[config.mk]
export PLATFORM = asap7
export DESIGN_NAME = lsu
export DESIGN_NICKNAME = d
export VERILOG_FILES = /design/src/rtl/lsu.sv
export SDC_FILE = /design/constraint.sdc
export NUM_CORES = 1
export LEC_CHECK = 0
export BUFFER_PORTS_ARGS = -buffer_cell BUFx4_ASAP7_75t_R
export CORE_MARGIN = 0.5
export CORE_UTILIZATION = 40
export CORNER = WC
export CTS_CLUSTER_DIAMETER = 20
export DETAILED_ROUTE_END_ITERATION = 16
export GPL_TIMING_DRIVEN = 0
export PLACE_DENSITY = 0.64
export SLEW_MARGIN = 10
export SYNTH_ARGS = -nofsm -noshare
export SYNTH_HDL_FRONTEND = slang
export SYNTH_SLANG_ARGS = --single-unit
[constraint.sdc]
# times in ps, capacitances in fF
create_clock -name clk -period 1160 [get_ports clk]
set_input_delay 232 -clock clk [delete_from_list [all_inputs] [get_ports clk]]
set_output_delay 232 -clock clk [all_outputs]
set_load 5 [all_outputs]
[src/rtl/lsu.sv]
`timescale 1ns/1ps
`default_nettype none
// ============================================================================
// Module   : lsu
// Purpose  : Per-thread load/store unit. Takes one decoded memory op, forms
//            the word address, holds a valid/address request until the data
//            memory arbiter grants it, waits out the fixed BRAM read latency
//            for loads, then reports completion to the warp pipeline.
// Revision : 1.0 - initial release
// ============================================================================
module lsu #(
   parameter int ADDR_WIDTH      = 12,
   parameter int DATA_WIDTH      = 32,
   parameter int MEM_DEPTH_WORDS = 4096,
   parameter int READ_LATENCY    = 2
) (
   input  logic                  clk,
   input  logic                  reset_n,
   input  logic                  start,
   input  logic                  is_load,
   input  logic                  is_store,
   input  logic [31:0]           base_addr,
   input  logic [31:0]           offset,
   input  logic [DATA_WIDTH-1:0] store_data,
   input  logic                  ack,
   output logic                  busy,
   output logic                  done,
   output logic                  error,
   output logic [DATA_WIDTH-1:0] load_data,
   output logic                  mem_read_valid,
   output logic [ADDR_WIDTH-1:0] mem_read_address,
   input  logic                  mem_read_ready,
   input  logic [DATA_WIDTH-1:0] mem_read_data,
   output logic                  mem_write_valid,
   output logic [ADDR_WIDTH-1:0] mem_write_address,
   output logic [DATA_WIDTH-1:0] mem_write_data,
   input  logic                  mem_write_ready
);

   // Counter only has to hold READ_LATENCY-1; keep at least one bit.
   localparam int CNT_W = (READ_LATENCY > 1) ? $clog2(READ_LATENCY) : 1;
   localparam logic [CNT_W-1:0] C_CNT_INIT  = CNT_W'(READ_LATENCY - 1);
   localparam logic [31:0]      C_MEM_LIMIT = 32'(MEM_DEPTH_WORDS);

   localparam logic [1:0] S_IDLE       = 2'd0;
   localparam logic [1:0] S_REQUESTING = 2'd1;
   localparam logic [1:0] S_WAITING    = 2'd2;
   localparam logic [1:0] S_DONE       = 2'd3;

   logic [1:0]            state_q,   state_d;
   logic                  is_read_q, is_read_d;
   logic [ADDR_WIDTH-1:0] addr_q,    addr_d;
   logic [DATA_WIDTH-1:0] wdata_q,   wdata_d;
   logic [DATA_WIDTH-1:0] ldata_q,   ldata_d;
   logic                  err_q,     err_d;
   logic [CNT_W-1:0]      cnt_q,     cnt_d;

   logic [31:0] addr_sum;
   logic        out_of_range;

   // Effective address: 32-bit wrapping sum, range-checked before truncation.
   always_comb begin
      addr_sum     = base_addr + offset;
      out_of_range = (addr_sum >= C_MEM_LIMIT);
   end

   // Next-state logic for the single-outstanding-request sequencer.
   always_comb begin
      state_d   = state_q;
      is_read_d = is_read_q;
      addr_d    = addr_q;
      wdata_d   = wdata_q;
      ldata_d   = ldata_q;
      err_d     = err_q;
      cnt_d     = cnt_q;
      case (state_q)
         S_IDLE: begin
            if (start) begin
               if ((is_load && is_store) || out_of_range) begin
                  err_d   = 1'b1;
                  state_d = S_DONE;
               end else if (!is_load && !is_store) begin
                  err_d   = 1'b0;
                  state_d = S_DONE;
               end else begin
                  addr_d    = addr_sum[ADDR_WIDTH-1:0];
                  is_read_d = is_load;
                  if (is_store) begin
                     wdata_d = store_data;
                  end
                  state_d = S_REQUESTING;
               end
            end
         end
         S_REQUESTING: begin
            // Only the grant matching the pending direction is honoured.
            if (is_read_q && mem_read_ready) begin
               cnt_d   = C_CNT_INIT;
               state_d = S_WAITING;
            end else if (!is_read_q && mem_write_ready) begin
               err_d   = 1'b0;
               state_d = S_DONE;
            end
         end
         S_WAITING: begin
            // Counter hits zero in the cycle the BRAM output is valid.
            if (cnt_q == '0) begin
               ldata_d = mem_read_data;
               state_d = S_DONE;
            end else begin
               cnt_d = cnt_q - CNT_W'(1);
            end
         end
         S_DONE: begin
            if (ack) begin
               err_d   = 1'b0;
               state_d = S_IDLE;
            end
         end
         default: state_d = S_IDLE;
      endcase
   end

   // State and operand registers; reset aborts any in-flight transaction.
   always_ff @(posedge clk or negedge reset_n) begin
      if (!reset_n) begin
         state_q   <= S_IDLE;
         is_read_q <= 1'b0;
         addr_q    <= '0;
         wdata_q   <= '0;
         ldata_q   <= '0;
         err_q     <= 1'b0;
         cnt_q     <= '0;
      end else begin
         state_q   <= state_d;
         is_read_q <= is_read_d;
         addr_q    <= addr_d;
         wdata_q   <= wdata_d;
         ldata_q   <= ldata_d;
         err_q     <= err_d;
         cnt_q     <= cnt_d;
      end
   end

   // Outputs decode directly from registered state, so they are glitch-free
   // and drop to zero the moment reset asserts.
   always_comb begin
      busy              = (state_q == S_REQUESTING) || (state_q == S_WAITING);
      done              = (state_q == S_DONE);
      error             = err_q;
      load_data         = ldata_q;
      mem_read_valid    = (state_q == S_REQUESTING) && is_read_q;
      mem_write_valid   = (state_q == S_REQUESTING) && !is_read_q;
      mem_read_address  = addr_q;
      mem_write_address = addr_q;
      mem_write_data    = wdata_q;
   end

endmodule
`default_nettype wire

==> qor.csv, run 1 <==
metric,value,unit
drv_slew,0,
layout.nets,1172,
critPathTopFamily,simple AND/OR/NAND/NOR gates,
power.leakage,1460,nW
cts_buffers,9,
max_cap_violations,0,
cpPeakStageDelay,94,ps
drtIter0Drc,93,
dp_hpwl,1780,um
die_h,16.3,um
gp_congestion,0.552,
arrival,1023,ps
p_seq_share,30.2,%
ys_warn_count,1,
antenna_left,0,
grt_pass1_wl,3380,um
critical_path_required,1224,ps
clk_pin_slew_worst_paths,38,ps
n_antenna_cell,0,
drc,0,
core_region_area,230,sq um
root_buffer,BUFx4,
wl_per_cell,1.85,um
start_util,40.5,%
viasPerCell,6.50,
wl,2130,um
rsz0062_at_grt,no,
crit_fanout,10,
p_sw_share,40.2,%
synth-seq-area-share,32.9,%
finalSetupViolCount,0,
worst_pin_slew,104,ps
dieWidth,16.3,um
crit_buf_inv,4,
ys.flop_type,DFFASRHQNx1,
fin_util,54.6,%
hold_viol,0,
ys_ff_latch,81,
p_per_area,2390,nW/um^2
wl_m4,189,um
combPwrFrac,56.8,%
wl_m3,971,um
setup.worst_path.end_class,flop,
cp-start-kind,input pin,
yosysMostFrequentCell,INVx1,
synthTopCellsByCount,"INVx1, DFFASRHQNx1, AO21x1",
synthArstFlopShare,100,%
finalClockSkew,5.70,ps
top_layer_used,M5,
wl_m2,849,um
tns,0,ps
drive_above_1_share,48.9,%
gr-total-overflow,0,
cts_max_level,3,
yosysTopAreaCell,DFFASRHQNx1,
syn_to_final_growth,34.7,%
io_pins,229,
insertion_delay,93,ps
cts_resized,0,
hold_class,reg2reg,
cts.path.max_buffers,2,
synth_top_area_share,32.9,%
cp_cell_sequence,BUFx4 -> AND2x2 -> FAx1 -> INVx1 -> MAJx2 -> MAJx2 -> AOI211x1 -> AOI211x1 -> OA211x2 -> OR5x1 -> OR5x1 -> OR4x1 -> BUFx3 -> BUFx6f -> NAND2x1 -> OA21x2,
synth_cell_type_count,38,
vias,7477,
cts_setup_buffers,0,
io_buffers,227,
ys_top_cells_by_area,"DFFASRHQNx1, OA21x2, XOR2x2",
synth_cells,715,
critPathSlowestCell,OR5x1,
first_pass_iters,4,
post-route-min-period,959,ps
gr-usage-all-layers,9.84,%
clock_sinks,81,
status,"finished, final reports clean",
internal-power,0.178,mW
ctsHoldBuffers,0,
placed_area,123,sq um
syn_area,93.4,sq um
critical_path_class,in2reg,
core.rowCount,56,
first_global_vias,7042,
p_sw,0.121,mW
max_freq,1040,MHz
p_clk_share,12.9,%
maxSlewHeadroom,67.4,%
post-route-period-util,82.7,%
cts_tree,built,
fin_area,126,sq um
vdd_drop_max,1.74,mV
grt_max_degree,82,
syn_avg_cell_area,0.131,sq um
die-area,265,sq um
==> state kept, by name (all words and copies together), names as in the netlist <==
| signal | flops |
|---|---|
| is_read_q | 1 |
| cnt_q | 1 |
| load_data | 32 |
| error | 1 |
| state_q | 2 |
| mem_write_data | 32 |
| mem_read_address | 12 |
==> layer usage <==
metal / GRT usage (%) / up-vias
M7: 0 / -
M6: 0 / 0
M5: 3.69 / 0
M4: 2.49 / 137
M3: 18.4 / 383
M2: 23.9 / 3970
M1: - / 2987
==> logic make-up (layout without fill, tap and decap cells) <==
family | Yosys count | count (layout) | synth area share, %
buffers and inverters | 125 | 369 | 7.40
AOI/OAI and AO/OA | 203 | 203 | 24.4
and+or+nand+nor | 228 | 228 | 22.6
DFF | 81 | 81 | 32.9
xor gates and xnor gates | 57 | 57 | 9.79
other | 1 | 81 | 0.0469
adders and majority gates | 20 | 20 | 2.89
==> cell usage in the layout, fill, tap and decap left out, types with 2 or more instances in the layout <==
| master | netlist | layout |
|---|---|---|
| AOI21x1 | 7 | 7 |
| INVx1 | 92 | 92 |
| BUFx6f | 6 | 6 |
| AND4x1 | 13 | 13 |
| AO32x1 | 5 | 5 |
| TIEHIx1 | 1 | 81 |
| AND5x1 | 2 | 2 |
| BUFx16f | 0 | 2 |
| MAJx2 | 19 | 19 |
| XNOR2x2 | 18 | 18 |
| AO21x1 | 71 | 71 |
| AO31x2 | 7 | 7 |
| AND2x2 | 41 | 41 |
| XOR2x2 | 39 | 39 |
| NOR2x1 | 40 | 40 |
| OR2x2 | 20 | 20 |
| BUFx3 | 3 | 3 |
| AOI211x1 | 5 | 5 |
| AND3x1 | 26 | 26 |
| OR3x1 | 11 | 11 |
| NOR3x1 | 7 | 7 |
| OR4x1 | 5 | 5 |
| OAI21x1 | 3 | 3 |
| AO221x1 | 11 | 11 |
| AO22x1 | 2 | 2 |
| BUFx2 | 24 | 24 |
| OA21x2 | 62 | 62 |
| NAND3x1 | 2 | 2 |
| OR5x1 | 6 | 6 |
| DFFASRHQNx1 | 81 | 81 |
| BUFx4 | 0 | 236 |
| OA211x2 | 22 | 22 |
| NAND2x1 | 55 | 55 |
| AOI221x1 | 3 | 3 |
| INVx4 | 0 | 2 |
==> worst paths after layout <==
kind,from,to,slack [ps],depth (start not counted)
hold / removal,cnt_q,cnt_q,94,1
max in group asynchronous,reset_n,is_read_q,909,2
setup reg to reg,state_q[0],error,735,7
setup / recovery,offset[0],mem_read_address[4],201,16
hold reg to reg,cnt_q,cnt_q,94,1
min in group asynchronous,reset_n,mem_write_data[20],145,1
==> power groups by stage <==
| stage | logic, mW | registers (mW) | clock network (mW) |
|---|---|---|---|
| floorplan | 0.120 | 0.0918 | 0 |
| global placement | 0.170 | 0.0925 | 0 |
| detailed placement | 0.170 | 0.0929 | 0 |
| CTS | 0.171 | 0.0911 | 0.0397 |
| global route | 0.179 | 0.0918 | 0.0418 |
| finish | 0.171 | 0.0909 | 0.0389 |
==> through the flow <==
| step | power (mW) | worst slack, ps | hold slack, ps | std cells |
|---|---|---|---|---|
| floorplan | 0.211 | 205 | 88.5 | 795 |
| global placement | 0.263 | 101 | 93.8 | 1134 |
| detailed placement | 0.263 | 101 | 95.3 | 1134 |
| CTS | 0.302 | 201 | 94.9 | 1149 |
| global route | 0.312 | 181 | 99.4 | 1151 |
| finish | 0.301 | 201 | 93.5 | 1151 |
==> area by class of cell <==
type | count | area, sq um
inverters | 92 | 4.02
fillers | 1328 | 105
plain buffers | 33 | 2.89
tie cells | 81 | 3.54
multi-input cells | 508 | 55.7
flip-flops and latches | 81 | 30.7
well taps | 112 | 3.27
repair buffers | 229 | 23.8
clock inverters | 5 | 0.671
clock buffers | 10 | 1.12
No activity file was read; power rests on OpenSTA's default activity.
==> inputs of run 2 (changes only) <==
PLACE_DENSITY = 0.66   (was 0.64)
clock period = 805 ps   (was 1160 ps; I/O delays follow)
==> run 2 against run 1 <==
The flow now finishes with violations (negative setup slack). Routed wire length rose by 3.5%. Sequential cell count did not move. Sequential power rose by 44%. Count of clock-buffer cells in the layout rose by 3. Largest cell class unchanged. First-iteration DRC count rose by 57%.
==> qor.csv, run 2 (same netlist as run 1, synthesis figures left out) <==
metric,value,unit
status,"finished, violations left",
violations,negative setup slack,
n_antenna_cell,0,
core.rowCount,56,
cts_tree,built,
worst_pin_slew,104,ps
drtIter0Drc,146,
layout.nets,1207,
drc,0,
rsz0062_at_grt,yes,
post-route-min-period,823,ps
max_freq,1210,MHz
power.leakage,1630,nW
setup_ws,-18.4,ps
hold_ws,77.7,ps
grt_pass1_wl,3470,um
crit_start,base_addr[2],
critPathSlowestCell,OR5x1,
cts_max_level,3,
die_h,16.3,um
critical_path_class,in2reg,
p_per_area,3310,nW/um^2
critPathTopFamily,simple AND/OR/NAND/NOR gates,
cts.path.max_buffers,2,
antenna_left,0,
root_buffer,BUFx4,
gr-total-overflow,0,
syn_to_final_growth,42.5,%
insertion_delay,93,ps
drv_slew,0,
maxSlewHeadroom,67.5,%
io_buffers,227,
start_util,40.5,%
cts_buffers,9,
io_pins,229,
vdd_drop_max,2.30,mV
dp_hpwl,1770,um
rr_worst_depth,7,
cp-start-kind,input pin,
cpPeakStageDelay,77,ps
clock_sinks,81,
gr-usage-all-layers,10.1,%
crit_buf_inv,4,
cp.depth,15,
max_cap_violations,0,
dieWidth,16.3,um
first_global_vias,7071,
r2r_end,error,
viasPerCell,6.50,
vias,7719,
cp_common_cell,OA21x2,
arrival,886,ps
cp_cell_sequence,BUFx4 -> AO222x2 -> AND5x2 -> OA21x2 -> OA211x2 -> OA21x2 -> OR4x1 -> OR5x1 -> OR5x1 -> BUFx3 -> OR4x1 -> BUFx6f -> BUFx12f -> NAND2x2 -> OA21x2,
r2r_start,state_q[0],
final_common_cell,BUFx4,
grt_max_degree,82,
post-place-ws,-156,ps
finalSetupViolCount,44,
reg2reg_slack,367,ps
crit_end,mem_read_address[10],
wl_per_cell,1.86,um
critical_path_required,867,ps
finalClockSkew,6.11,ps
first_pass_iters,4,
die-area,265,sq um
post-route-period-util,102,%
layout_common_cells,"BUFx4, INVx1, DFFASRHQNx1, TIEHIx1, AO21x1",
setup.worst_path.end_class,flop,
hold_class,in2async,
drive_above_1_share,54.5,%
hold_viol,0,
core_region_area,230,sq um
crit_fanout,6,
gp_congestion,0.556,
wl,2200,um
clk_pin_slew_worst_paths,39,ps
run 2: final cells by class:
class | count | area, sq um
tap | 112 | 3.27
clock inverter | 3 | 0.277
sequential | 81 | 30.7
fill | 1320 | 97.2
inverter | 92 | 4.02
clock buffer | 13 | 1.52
timing repair buffer | 265 | 27.9
multi-input combinational | 508 | 58.3
buffer | 32 | 3.43
tie | 81 | 3.54
run 2: how the worst min path moves through the flow:
stage | slack, ps | startpoint | cells after the start | endpoint
final | 78 | reset_n | 1 | mem_write_data[5]
after global routing | 71 | reset_n | 1 | mem_write_data[5]
after CTS | 94 | cnt_q | 1 | cnt_q
after detailed placement | 94 | cnt_q | 1 | cnt_q
after global placement | 94 | cnt_q | 1 | cnt_q
after floorplan | 89 | cnt_q | 1 | cnt_q
run 2: stage by stage:
stage | instance area, sq um | power (mW) | std cells | TNS (ps) | util [%]
detailed placement | 126 | 0.379 | 1134 | -6550 | 54.7
floorplan | 99.5 | 0.304 | 795 | -1868 | -
CTS | 131 | 0.441 | 1176 | -769 | 56.9
global route | 133 | 0.457 | 1187 | -995 | 57.8
finish | 133 | 0.440 | 1187 | -506 | 57.8
global placement | 126 | 0.378 | 1134 | -6513 | 54.7
run 2: what timing repair did:
action,CTS,global route
resized for setup,29,12
cloned,4,1
hold buffers,0,0
endpoints found under the setup margin,45,45
pin swaps,19,17
setup buffers,23,8
run 2: worst reg2reg max path, stage delays in order (launching register included):
cell and delay (ps):
DFFASRHQNx1 97, BUFx2 61, INVx1 46, OR3x1 51
AND2x2 38, OA211x2 59, AO32x1 48, AO21x1 32
run 2: power by group:
part	switching, mW	internal [mW]	total [mW]	leakage, nW
combinational	0.128	0.120	0.249	1370
sequential	0.0142	0.117	0.131	224
clock	0.0320	0.0281	0.0602	30.3
run 2: per-layer routing:
metal / global-route usage [%] / routed length, um / up-vias
M1: - / - / 3058
M2: 24.5 / 879 / 4100
M3: 18.8 / 1010 / 413
M4: 2.28 / 182 / 146
M5: 4.03 / 128 / 2
M6: 0 / 0 / 0
M7: 0 / 0 / -
